===== src/rtl/hamming74_pkg.sv =====
// Shared Hamming(7,4) definitions for the transmit encoder and the io_in decoder.
// Codeword bit k carries Hamming position k+1.
package hamming74_pkg;

  typedef enum logic [1:0] {
    ST_IDLE    = 2'd0,
    ST_SEND_LO = 2'd1,
    ST_SEND_HI = 2'd2,
    ST_GAP     = 2'd3
  } tx_state_e;

  localparam logic [6:0] IDLE_WORD_DEFAULT = 7'b0000000;

  // Parity bit locations inside the codeword; the decoder builds its syndrome from these.
  localparam int P1_BIT = 0;
  localparam int P2_BIT = 1;
  localparam int P3_BIT = 3;

  function automatic logic [6:0] encode74(input logic [3:0] nibble);
    logic d1, d2, d3, d4;
    d1 = nibble[0];
    d2 = nibble[1];
    d3 = nibble[2];
    d4 = nibble[3];
    return {d4, d3, d2, d2 ^ d3 ^ d4, d1, d1 ^ d3 ^ d4, d1 ^ d2 ^ d4};
  endfunction

endpackage


===== src/rtl/sync_fifo.sv =====
// Single-clock pointer FIFO; pointers carry one extra wrap bit to separate full from empty.
// Read data is the head entry, valid whenever empty is low.
module sync_fifo #(
  parameter int WIDTH = 8,
  parameter int DEPTH = 4
) (
  input  logic                     wb_clk_i,
  input  logic                     wb_rst_i,
  input  logic                     push,
  input  logic [WIDTH-1:0]         wr_data,
  input  logic                     pop,
  output logic [WIDTH-1:0]         rd_data,
  output logic                     full,
  output logic                     empty,
  output logic [$clog2(DEPTH):0]   count
);

  localparam int AW = $clog2(DEPTH);

  logic [WIDTH-1:0] mem [DEPTH];
  logic [AW:0]      wr_ptr;
  logic [AW:0]      rd_ptr;
  logic             do_push;
  logic             do_pop;

  assign do_push = push && !full;
  assign do_pop  = pop && !empty;

  always_ff @(posedge wb_clk_i or posedge wb_rst_i) begin
    if (wb_rst_i) begin
      wr_ptr <= '0;
      rd_ptr <= '0;
    end else begin
      if (do_push) wr_ptr <= wr_ptr + 1'b1;
      if (do_pop)  rd_ptr <= rd_ptr + 1'b1;
    end
  end

  always_ff @(posedge wb_clk_i) begin
    if (do_push) mem[wr_ptr[AW-1:0]] <= wr_data;
  end

  assign rd_data = mem[rd_ptr[AW-1:0]];
  assign count   = wr_ptr - rd_ptr;
  assign full    = (count == (AW+1)'(DEPTH));
  assign empty   = (wr_ptr == rd_ptr);

endmodule


===== src/rtl/hamming74_tx_encoder.sv =====
// Byte-to-Hamming(7,4) pad transmitter: bytes are queued, split low nibble first,
// and each codeword is held on io_out for HOLD_CYCLES, followed by GAP_CYCLES of IDLE_WORD.
module hamming74_tx_encoder
  import hamming74_pkg::*;
#(
  parameter int         FIFO_DEPTH  = 4,
  parameter int         HOLD_CYCLES = 4,
  parameter int         GAP_CYCLES  = 2,
  parameter logic [6:0] IDLE_WORD   = IDLE_WORD_DEFAULT
) (
  input  logic        wb_clk_i,
  input  logic        wb_rst_i,
  input  logic [7:0]  in_data,
  input  logic        in_valid,
  output logic        in_ready,
  output logic [6:0]  io_out,
  output logic [6:0]  io_oeb,
  output logic        sym_strobe,
  output logic        busy,
  output logic [15:0] tx_count,
  output logic [1:0]  debug_state
);

  // Handshake: a byte transfers on the rising edge where in_valid && in_ready;
  // in_ready is registered and reflects FIFO occupancy after that edge's push/pop.

  localparam int CW       = $clog2(FIFO_DEPTH) + 1;
  localparam int CNT_MAX  = (HOLD_CYCLES > GAP_CYCLES) ? HOLD_CYCLES : GAP_CYCLES;
  localparam int CNT_W    = (CNT_MAX > 1) ? $clog2(CNT_MAX) : 1;
  localparam int GAP_LAST = (GAP_CYCLES > 0) ? GAP_CYCLES - 1 : 0;

  tx_state_e      state, state_next;
  logic [CNT_W-1:0] cnt, cnt_next;
  logic [7:0]     byte_q;
  logic           hold_last, gap_last;

  logic           fifo_push, fifo_pop, fifo_full, fifo_empty;
  logic [7:0]     fifo_rd_data;
  logic [CW-1:0]  fifo_count, fifo_count_next;

  logic [6:0]     io_next;
  logic           strobe_next;

  assign fifo_push = in_valid && in_ready && !fifo_full;

  sync_fifo #(.WIDTH(8), .DEPTH(FIFO_DEPTH)) u_fifo (
    .wb_clk_i (wb_clk_i),
    .wb_rst_i (wb_rst_i),
    .push     (fifo_push),
    .wr_data  (in_data),
    .pop      (fifo_pop),
    .rd_data  (fifo_rd_data),
    .full     (fifo_full),
    .empty    (fifo_empty),
    .count    (fifo_count)
  );

  assign hold_last = (cnt == CNT_W'(HOLD_CYCLES - 1));
  assign gap_last  = (cnt == CNT_W'(GAP_LAST));

  always_ff @(posedge wb_clk_i or posedge wb_rst_i) begin
    if (wb_rst_i) begin
      state  <= ST_IDLE;
      cnt    <= '0;
      byte_q <= '0;
    end else begin
      state <= state_next;
      cnt   <= cnt_next;
      if (fifo_pop) byte_q <= fifo_rd_data;
    end
  end

  always_comb begin
    state_next = state;
    cnt_next   = cnt + 1'b1;
    fifo_pop   = 1'b0;
    case (state)
      ST_IDLE: begin
        cnt_next = '0;
        if (!fifo_empty) begin
          fifo_pop   = 1'b1;
          state_next = ST_SEND_LO;
        end
      end
      ST_SEND_LO: begin
        if (hold_last) begin
          cnt_next   = '0;
          state_next = ST_SEND_HI;
        end
      end
      ST_SEND_HI: begin
        if (hold_last) begin
          cnt_next = '0;
          // With no gap the next byte starts straight after the high codeword.
          if (GAP_CYCLES > 0) begin
            state_next = ST_GAP;
          end else if (!fifo_empty) begin
            fifo_pop   = 1'b1;
            state_next = ST_SEND_LO;
          end else begin
            state_next = ST_IDLE;
          end
        end
      end
      ST_GAP: begin
        if (gap_last) begin
          cnt_next = '0;
          if (!fifo_empty) begin
            fifo_pop   = 1'b1;
            state_next = ST_SEND_LO;
          end else begin
            state_next = ST_IDLE;
          end
        end
      end
      default: state_next = ST_IDLE;
    endcase
  end

  always_comb begin
    io_next     = IDLE_WORD;
    strobe_next = 1'b0;
    case (state)
      ST_SEND_LO: begin
        io_next     = encode74(byte_q[3:0]);
        strobe_next = (cnt == '0);
      end
      ST_SEND_HI: begin
        io_next     = encode74(byte_q[7:4]);
        strobe_next = (cnt == '0);
      end
      default: ;
    endcase
  end

  assign fifo_count_next = fifo_count + CW'(fifo_push) - CW'(fifo_pop);

  always_ff @(posedge wb_clk_i or posedge wb_rst_i) begin
    if (wb_rst_i) begin
      io_out     <= IDLE_WORD;
      io_oeb     <= 7'h7F;
      sym_strobe <= 1'b0;
      in_ready   <= 1'b0;
      tx_count   <= '0;
    end else begin
      io_out     <= io_next;
      io_oeb     <= '0;
      sym_strobe <= strobe_next;
      in_ready   <= (fifo_count_next != CW'(FIFO_DEPTH));
      tx_count   <= tx_count + {15'd0, sym_strobe};
    end
  end

  assign busy        = (state != ST_IDLE) || !fifo_empty;
  assign debug_state = state;

endmodule

===== config.mk =====
export PLATFORM = ihp-sg13g2
export DESIGN_NAME = hamming74_tx_encoder
export DESIGN_NICKNAME = d
export VERILOG_FILES = /design/src/rtl/hamming74_pkg.sv /design/src/rtl/sync_fifo.sv /design/src/rtl/hamming74_tx_encoder.sv
export SDC_FILE = /design/constraint.sdc
export NUM_CORES = 1
export LEC_CHECK = 0
export ABC_AREA = 1
export BUFFER_PORTS_ARGS = -buffer_cell sg13g2_buf_4
export CAP_MARGIN = 40
export CORE_ASPECT_RATIO = 0.7
export CORE_UTILIZATION = 61
export DETAILED_ROUTE_END_ITERATION = 10
export MAX_ROUTING_LAYER = Metal4
export PLACE_DENSITY = 0.95
export SLEW_MARGIN = 40
export SYNTH_ARGS = -nofsm -noshare
export SYNTH_HDL_FRONTEND = slang
export SYNTH_SLANG_ARGS = --single-unit
export TNS_END_PERCENT = 10

===== constraint.sdc =====
create_clock -name wb_clk_i -period 2.85 [get_ports wb_clk_i]
set_input_delay 0.285 -clock wb_clk_i [delete_from_list [all_inputs] [get_ports wb_clk_i]]
set_output_delay 0.285 -clock wb_clk_i [all_outputs]
set_load 0.01 [all_outputs]

==> reports/metrics.cfg, run 1 <==
[run_status]
status = finished with violations
failed_checks = max-fanout violations

[worst_setup_path]
worst_setup_path_start_kind = flip-flop
cpLargestDelayFamily = simple AND/OR/NAND/NOR gates
path_class = flip-flop to flip-flop
critical-path-slowest-cell = dfrbpq_1
crit_fanout = 8
crit_required_ps = 3060
setup.worst_path.end_class = flip-flop
crit_chain = inv_2 -> nor2_1 -> nor2_1 -> a21oi_1 -> xnor2_1 -> nand2_1 -> nand2_1 -> inv_1 -> nand2_1 -> nor2_2 -> buf_1 -> buf_1 -> nor2_1 -> a21oi_1
crit_path_max_incr_delay_ps = 260
worstPathBufferInverterCount = 4
crit_arrival_ps = 2170

[sta]
drv_fanout = 1
timing.final.crit_share_pct = 68.76
hold_violation_total_from_the_final_report = 0
max_slew_margin_pct = 85.60
clock.fmax_mhz = 510.3
setup_viol = 0
final_max_slew_viol_count = 0
fin_setup_tns_ps = 0
grt_setup_unrepaired = false
finalClockSkew_ps = 3.571
fin_crit_ps = 1960
tightestPinTransition_ps = 361.1

[global_route]
wire_length_of_the_first_global_routing_pass_um = 17160
grt_remaining_overflow = 0
grt_usage_pct = 11.54
initial_antenna_violation_count = 0
grt_pass1_vias = 2706
grt_max_degree = 17

[clock_network]
postCtsSetupBuffers = 0
cts_tree = built
clkSlewWorstSetupHoldPaths_ps = 30
cts_repair_resize_count = 0
number_of_buffers_inserted_during_clock_tree_synthesis = 17
ctsHoldBuffers = 0
insertion_delay_ps = 330
numClockSinks = 76
clk_path_buf_depth = 2
cts.htree.levels = 4
cts.root.buffer_cell = buf_4

[yosys]
synth_top_area_share_pct = 60.48
synthesis.area_sq_um = 6156
synth_sequential_area_ratio_pct = 60.48
number_of_library_cell_types_mapped_by_synthesis = 23
synth.largest_area_cell = dfrbpq_1
post_synth_inst_count = 352
synth_top_cells_by_area = dfrbpq_1, o21ai_1, nand2_1
ys_warn_count = 1
synth.avg_cell_area_sq_um = 17.49
synth-seq-cells = 76

[drt]
detail_route.wirelength_um = 10700
drt-wirelength-per-cell_um = 23.52
vias_per_cell = 5.807
detail_route.iter0.violations = 212
drc_errors = 0
vias = 2642
drt_pre_antenna_iters = 4
final_antenna_net_count = 0

[finish]
post-route-util_pct = 78.89
mostFrequentLayoutCells = dfrbpq_1, o21ai_1, nand2_1
most_frequent_standard_cell_in_the_layout_excluding_fill_and_tap_cells = dfrbpq_1
num-nets-final = 464
layout-area-overhead-vs-synth_pct = 21.57
final_layout_size_suffix_gt1_share_pct = 15.16
finalInstanceArea_sq_um = 7484
antenna_diode_instance_count = 0

[placed_design]
gp_congestion = 0.5704
place_area_sq_um = 7071
io_buffers = 45
hpwl_um = 8073

[floorplanning]
design.die.area_sq_um = 18460
core-area_sq_um = 9488
die_height_um = 119.1
floorplan.initialDensity_pct = 64.89
site_row_count = 21
x_dimension_of_the_die_um = 155.1
ios = 46
n_tap_cell = 0

[pwr]
switching_power_mw = 1.121
tot_pwr_mw = 4.056
p_clk_share_pct = 17.3
vdd_ir_drop_max_mv = 11.53
power.share.combinational_pct = 27.8
power_frac_seq_pct = 55.0
power.internal_mw = 2.934
switching_portion_of_total_power_pct = 27.64
cellLeakagePower_nw = 187.7
power-per-cell-area_nw_per_um2 = 541.9

[job]
max_cap_violations = 0

[hold_path]
classification_of_the_worst_slack_hold_path = primary input to flip-flop

sequential cells by signal, indices dropped and copies added (netlist names):
| register | count |
|---|---|
| byte_q | 8 |
| cnt | 2 |
| debug_state | 2 |
| in_ready | 1 |
| io_oeb | 1 |
| io_out | 7 |
| sym_strobe | 1 |
| tx_count | 16 |
| u_fifo.mem | 32 |
| u_fifo.rd_ptr | 3 |
| u_fifo.wr_ptr | 3 |
worst min-delay path: stages:
cell and delay (ps):
buf_4 60, nand2_1 40, o21ai_1 40
per-stage QoR:
step / hold WS [ps] / cells / setup slack [ps]
6_report: 116.1 / 455 / 890.2
2_1_floorplan: 255.8 / 384 / 1348
4_1_cts: 108.0 / 455 / 975.7
5_1_grt: 102.9 / 455 / 773.4
3_3_place_gp: 269.5 / 434 / 1226
3_5_place_dp: 280.7 / 434 / 1027
kinds of logic (layout without fill, tap and decap cells):
family | after synthesis | after routing | synth area share [%]
buffers and inverters | 56 | 127 | 5.512
DFF | 76 | 76 | 60.48
other | 1 | 33 | 0.1179
and+or+nand+nor | 94 | 94 | 12.35
xor gates and xnor gates | 27 | 27 | 6.366
AOI/OAI and AO/OA | 98 | 98 | 15.17
power by group through the flow:
stage	sequential [mW]	clock [mW]	combinational, mW
floorplan	2.20	0	0.732
detailed placement	2.24	0	1.09
global placement	2.22	0	1.02
global route	2.26	0.749	1.26
finish	2.23	0.700	1.13
CTS	2.23	0.709	1.11
final timing paths:
check	start	to	slack [ps]	cells after the start
worst max-delay path	u_fifo.rd_ptr[0]$_DFFE_PP0P_	u_fifo.mem[2][3]$_DFFE_PP_	890	14
worst min-delay path	in_data[3]	u_fifo.mem[0][3]$_DFFE_PP_	120	3
worst max register to register	u_fifo.rd_ptr[0]$_DFFE_PP0P_	u_fifo.mem[2][3]$_DFFE_PP_	890	14
worst min register to register	u_fifo.wr_ptr[2]$_DFFE_PP0P_	u_fifo.wr_ptr[2]$_DFFE_PP0P_	290	1
max in group asynchronous	wb_rst_i	io_out[0]$_DFF_PP0_	1910	5
min in group asynchronous	wb_rst_i	tx_count[7]$_DFF_PP0_	220	2
area by class of cell:
class,count,area (sq um)
Tie cell,33,239.5
Multi-Input combinational cell,219,2087
Fill cell,338,2003
Inverter,42,230.4
Clock inverter,4,21.77
Clock buffer,17,391.9
Timing Repair Buffer,64,791.1
Sequential cell,76,3723
cell usage after synthesis:
master and number:
nand2_2 1, nor2_2 2, inv_1 41, xor2_1 8
nand2_1 50, xnor2_1 19, inv_2 1, a22oi_1 9
tiehi 1, dfrbpq_1 76, a21o_1 8, nor2b_1 8
nor3_2 3, nor3_1 1, or2_1 1, nand3_1 4
buf_1 10, nand2b_1 2, a21oi_1 30, nor2_1 19
nand4_1 3, o21ai_1 51, buf_2 4
per-layer routing:
layer | vias to the layer above | routed length [um] | GRT usage [%]
Metal1 | 1381 | - | -
Metal2 | 1172 | 5707 | 21.79
Metal3 | 89 | 4567 | 12.35
Metal4 | 0 | 427 | 0.2259
Metal5 | - | 0 | -
Power figures use the tool's default switching activity.
==> inputs of run 2 (changes only) <==
--- a/config.mk
+++ b/config.mk
@@ -9,10 +9,10 @@
 export BUFFER_PORTS_ARGS = -buffer_cell sg13g2_buf_4
 export CAP_MARGIN = 40
 export CORE_ASPECT_RATIO = 0.7
-export CORE_UTILIZATION = 61
+export CORE_UTILIZATION = 57
 export DETAILED_ROUTE_END_ITERATION = 10
 export MAX_ROUTING_LAYER = Metal4
-export PLACE_DENSITY = 0.95
+export PLACE_DENSITY = 0.91
 export SLEW_MARGIN = 40
 export SYNTH_ARGS = -nofsm -noshare
 export SYNTH_HDL_FRONTEND = slang
==> constraint.sdc (replaced) <==
create_clock -name wb_clk_i -period 1.9 [get_ports wb_clk_i]
set_input_delay 0.19 -clock wb_clk_i [delete_from_list [all_inputs] [get_ports wb_clk_i]]
set_output_delay 0.19 -clock wb_clk_i [all_outputs]
set_load 0.01 [all_outputs]
==> reports/metrics.cfg, run 2 (synthesized netlist as in run 1, its figures left out) <==
[placed_design]
numPlacedInstances = 437
hpwl_um = 8321
gp_congestion = 0.6040
io_buffers = 45
place_area_sq_um = 7094

[clock_network]
cts.root.buffer_cell = buf_4
clk_path_buf_depth = 2
cts_tree = built
insertion_delay_ps = 340
numClockSinks = 76
clkSlewWorstSetupHoldPaths_ps = 30
cts_repair_resize_count = 0
cts.htree.levels = 4
number_of_buffers_inserted_during_clock_tree_synthesis = 17

[finish]
largest_register_ffs = 32
regArea_sq_um = 3723
layout-area-overhead-vs-synth_pct = 22.34
layout.filler_cells = 416
antenna_diode_instance_count = 0
stdcell_count = 461
post-route-util_pct = 73.13
multi_input_area_sq_um = 2087
finalInstanceArea_sq_um = 7532
most_frequent_standard_cell_in_the_layout_excluding_fill_and_tap_cells = dfrbpq_1
mostFrequentLayoutCells = dfrbpq_1, o21ai_1, nand2_1
final_layout_size_suffix_gt1_share_pct = 15.40
num-nets-final = 470

[worst_setup_path]
crit_required_ps = 2120
critical-path-slowest-cell = dfrbpq_1
worst_setup_path_start_kind = flip-flop
crit_arrival_ps = 1930
cp-endpoint = tx_count[15]$_DFF_PP0_
path_class = flip-flop to flip-flop
rr_worst_depth = 10
crit-reg2reg-launch = tx_count[0]$_DFF_PP0_
critical_path.most_common_cell = nor3_2
crit_path_max_incr_delay_ps = 210
crit_chain = nand2_2 -> nor3_2 -> nand4_1 -> buf_2 -> nor3_2 -> nand4_1 -> nor3_2 -> nand3_1 -> nand2_1 -> nand2_1
crit_fanout = 5
setup.worst_path.end_class = flip-flop
setup.reg_to_reg.worst_slack_ps = 180
worstReg2RegEnd = tx_count[15]$_DFF_PP0_
critPathLaunch = tx_count[0]$_DFF_PP0_

[sta]
max_slew_margin_pct = 86.54
tightestPinTransition_ps = 337.6
final_max_slew_viol_count = 0
setup_viol = 0
finalHoldWorstSlack_ps = 28.09
drv_fanout = 1
timing.final.crit_share_pct = 90.30
clock.fmax_mhz = 582.8
fin_crit_ps = 1716
finalClockSkew_ps = 5.997
hold_violation_total_from_the_final_report = 0

[pwr]
power_frac_seq_pct = 55.0
cellLeakagePower_nw = 232.0
tot_pwr_mw = 6.078
power-per-cell-area_nw_per_um2 = 807.0
switching_power_mw = 1.672
power.share.combinational_pct = 27.7
switching_portion_of_total_power_pct = 27.51
p_clk_share_pct = 17.2
power.internal_mw = 4.406
vdd_ir_drop_max_mv = 18.77

[global_route]
wire_length_of_the_first_global_routing_pass_um = 17320
grt_remaining_overflow = 0
grt_usage_pct = 11.31
grt_max_degree = 17
initial_antenna_violation_count = 0
grt_pass1_vias = 2747

[floorplanning]
design.die.area_sq_um = 19420
x_dimension_of_the_die_um = 159.2
floorplan.initialDensity_pct = 59.78
site_row_count = 22
ios = 46
die_height_um = 122.0
core-area_sq_um = 10300
n_tap_cell = 0

[drt]
detail_route.wirelength_um = 10920
drc_errors = 0
metal2_wire_length_um = 5742
detail_route.iter0.violations = 148
vias = 2707
wl_metal3_um = 4769
drt_pre_antenna_iters = 4
vias_per_cell = 5.872
detailroute.wirelength.metal4_um = 409
drt-wirelength-per-cell_um = 23.69
final_antenna_net_count = 0

[job]
max_cap_violations = 0

[run_status]
failed_checks = max-fanout violations
status = finished with violations

[hold_path]
classification_of_the_worst_slack_hold_path = primary input to flip-flop

-- run 2: changes by cell type in the layout (fill, tap and decap cells not counted), sizes merged --
| cell | previous run | this run |
|---|---|---|
| buf | 81 | 87 |
-- run 2: power by group through the flow --
stage / combinational (mW) / sequential, mW / clock, mW
2_1_floorplan: 1.10 / 3.30 / 0
3_3_place_gp: 1.54 / 3.33 / 0
3_5_place_dp: 1.65 / 3.36 / 0
4_1_cts: 1.67 / 3.34 / 1.06
5_1_grt: 1.90 / 3.39 / 1.13
6_report: 1.68 / 3.35 / 1.05
-- run 2: metrics by stage --
step                setup TNS (ps)  setup WS (ps)
finish                           0          184.3
CTS                              0          71.79
global placement                 0          293.1
floorplan                        0          397.5
global route                -2.816         -2.816
detailed placement               0          81.16
-- run 2: timing repair --
item,4_1_cts,5_1_grt
setup buffers,0,3
endpoints found under the setup margin,0,3
hold buffers,0,0
-- run 2: per-layer routing --
layer	track usage [%]	vias to the layer above	share of wire, %
Metal5	-	-	0
Metal4	0.07435	0	3.7
Metal3	12.48	97	44
Metal2	20.89	1219	53
Metal1	-	1391	-
-- run 2: final cells by class --
class,count,share of cell area (%)
clock buffer,17,5.204
clock inverter,4,0.2891
sequential,76,49.43
tie,33,3.180
multi-input combinational,219,27.70
timing repair buffer,70,11.13
inverter,42,3.060
-- run 2: how the worst min path moves through the flow --
stage / startpoint / slack, ps / cells past startpoint / endpoint
2_1_floorplan: cnt[0]$_DFF_PP0_ / 260 / 1 / cnt[0]$_DFF_PP0_
3_3_place_gp: cnt[0]$_DFF_PP0_ / 270 / 1 / cnt[0]$_DFF_PP0_
3_5_place_dp: u_fifo.mem[3][5]$_DFFE_PP_ / 280 / 2 / u_fifo.mem[3][5]$_DFFE_PP_
4_1_cts: in_data[0] / 7 / 3 / u_fifo.mem[0][0]$_DFFE_PP_
5_1_grt: in_data[0] / 1 / 3 / u_fifo.mem[0][0]$_DFFE_PP_
6_report: in_data[0] / 30 / 3 / u_fifo.mem[0][0]$_DFFE_PP_
-- run 2: worst max-delay path: cells and delay by family (launching register included) --
kind                   cells  cell delay, ps
buffers and inverters      1             110
DFF                        1             210
and+or+nand+nor            9            1270
==> inputs of run 3 (changes only) <==
--- a/config.mk
+++ b/config.mk
@@ -5,9 +5,7 @@
 export SDC_FILE = /design/constraint.sdc
 export NUM_CORES = 1
 export LEC_CHECK = 0
-export ABC_AREA = 1
 export BUFFER_PORTS_ARGS = -buffer_cell sg13g2_buf_4
-export CAP_MARGIN = 40
 export CORE_ASPECT_RATIO = 0.7
 export CORE_UTILIZATION = 57
 export DETAILED_ROUTE_END_ITERATION = 10
==> reports/metrics.cfg, run 3 <==
[sta]
fin_setup_tns_ps = 0
finalHoldWorstSlack_ps = 61.75
drv_fanout = 1
tightestPinTransition_ps = 407.4
finalClockSkew_ps = 4.906
layout_setup_ws_ps = 439.3
final_max_slew_viol_count = 0
max_slew_margin_pct = 83.75
fin_crit_ps = 1461
timing.final.crit_share_pct = 76.88
grt_setup_unrepaired = false
setup_viol = 0
clock.fmax_mhz = 684.6
hold_violation_total_from_the_final_report = 0

[worst_setup_path]
setup.worst_path.end_class = primary output
crit_required_ps = 1710
worst_setup_path_start_kind = flip-flop
crit-reg2reg-launch = tx_count[0]$_DFF_PP0_
worstPathBufferInverterCount = 2
rr_worst_depth = 5
setup.reg_to_reg.worst_slack_ps = 440
critical-path-slowest-cell = or4_1
crit_arrival_ps = 1270
crit_path_max_incr_delay_ps = 260
cpLargestDelayFamily = simple AND/OR/NAND/NOR gates
crit_fanout = 6
worstReg2RegEnd = tx_count[15]$_DFF_PP0_
crit_chain = buf_1 -> nor2b_1 -> or4_1 -> nand2b_1 -> buf_4
path_class = flip-flop to primary output

[clock_network]
cts.htree.levels = 4
cts_repair_resize_count = 0
insertion_delay_ps = 330
cts_tree = built
numClockSinks = 76
ctsHoldBuffers = 0
postCtsSetupBuffers = 0
cts.root.buffer_cell = buf_4
clkSlewWorstSetupHoldPaths_ps = 30
clk_path_buf_depth = 2
number_of_buffers_inserted_during_clock_tree_synthesis = 17

[global_route]
grt_peak_use_layer = Metal2
gr-usage-metal4_pct = 0.06810
grt_pass1_vias = 2491
grt_max_degree = 17
initial_antenna_violation_count = 0
grt_usage_pct = 10.02
grt_remaining_overflow = 0
grt_use_metal3_pct = 11.95
globalRoutemetal2Util_pct = 17.46
wire_length_of_the_first_global_routing_pass_um = 16280

[floorplanning]
floorplan.initialDensity_pct = 58.26
core-area_sq_um = 10930
die_height_um = 123.5
n_tap_cell = 0
ios = 46
site_row_count = 23
design.die.area_sq_um = 19920
x_dimension_of_the_die_um = 161.4

[yosys]
synthMostInstantiatedCell = dfrbpq_1
synth.avg_cell_area_sq_um = 22.20
post_synth_inst_count = 287
synthesis.area_sq_um = 6370
synth_sequential_area_ratio_pct = 58.45
number_of_library_cell_types_mapped_by_synthesis = 27
ys_warn_count = 1
synth-seq-cells = 76
synth.largest_area_cell = dfrbpq_1
ys.flop_type = dfrbpq_1
synth_top_cells_by_area = dfrbpq_1, mux2_1, xnor2_1
ys_top_cells_by_count = dfrbpq_1, mux2_1, xnor2_1
synth_top_area_share_pct = 58.45

[pwr]
power-per-cell-area_nw_per_um2 = 826.5
vdd_ir_drop_max_mv = 9.755
cellLeakagePower_nw = 266.8

[placed_design]
dp_worst_setup_slack_ps = 457.7
io_buffers = 45
hpwl_um = 7691
gp_congestion = 0.6147

[finish]
final_layout_size_suffix_gt1_share_pct = 16.75
post-route-util_pct = 70.26
antenna_diode_instance_count = 0
layout-area-overhead-vs-synth_pct = 20.59
largest_register_ffs = 32
num-nets-final = 397
mostFrequentLayoutCells = dfrbpq_1, buf_4, mux2_1
most_frequent_standard_cell_in_the_layout_excluding_fill_and_tap_cells = dfrbpq_1

[drt]
metal2_wire_length_um = 5218
vias_per_cell = 6.064
detail_route.iter0.violations = 110
vias = 2353
wl_metal3_um = 4680
drt_pre_antenna_iters = 4
drt-wirelength-per-cell_um = 25.98
detail_route.wirelength_um = 10080
final_antenna_net_count = 0
drc_errors = 0
detailroute.wirelength.metal4_um = 182

[hold_path]
classification_of_the_worst_slack_hold_path = primary input to flip-flop
hp-start = in_data[1]
hold_path_end = u_fifo.mem[1][1]$_DFFE_PP_
holdPathStages = 2

[job]
max_cap_violations = 0

[run_status]
failed_checks = max-fanout violations
status = finished with violations

==> run 3: area by class of cell <==
| type | instances | area [sq um] |
|---|---|---|
| flip-flops and latches | 76 | 3723 |
| fillers | 441 | 3251 |
| multi-input cells | 174 | 2406 |
| repair buffers | 64 | 791.1 |
| clock buffers | 17 | 391.9 |
| tie cells | 33 | 239.5 |
| inverters | 20 | 108.9 |
| clock inverters | 4 | 21.77 |
==> run 3: cell families after synthesis <==
kind of cell / share of synthesized area, %
flops: 58.45
xor+xnor: 7.520
buf+inv: 3.674
other cells: 0.1139
compound gates: 3.980
simple gates: 9.799
mux: 16.46
==> run 3: where the power goes <==
part / internal (mW) / total (mW) / switching (mW)
registers: 3.10 / 3.42 / 0.324
clock network: 0.640 / 1.05 / 0.413
logic: 1.07 / 1.88 / 0.809
total: 4.80 / 6.35 / 1.55
==> run 3: per-layer routing <==
metal / vias to the layer above / share of wire (%)
Metal1: 1225 / -
Metal2: 1090 / 52
Metal3: 38 / 46
Metal4: 0 / 1.8
Metal5: - / 0
==> run 3: worst max-delay path by stage <==
stage,endpoint,depth (start not counted),start
floorplan,tx_count[15]$_DFF_PP0_,5,tx_count[0]$_DFF_PP0_
global placement,tx_count[15]$_DFF_PP0_,5,tx_count[0]$_DFF_PP0_
detailed placement,byte_q[6]$_DFFE_PP0P_,6,u_fifo.rd_ptr[0]$_DFFE_PP0P_
CTS,busy,5,u_fifo.rd_ptr[0]$_DFFE_PP0P_
global route,byte_q[3]$_DFFE_PP0P_,6,u_fifo.rd_ptr[0]$_DFFE_PP0P_
finish,busy,5,u_fifo.rd_ptr[0]$_DFFE_PP0P_
==> run 3: per-stage QoR <==
step	instances	total power, mW	cell area (sq um)
after detailed placement	367	5.315	7268
after global placement	367	5.198	7268
final	388	6.350	7682
after global routing	388	6.671	7682
after floorplan	319	4.760	6603
after CTS	388	6.374	7682
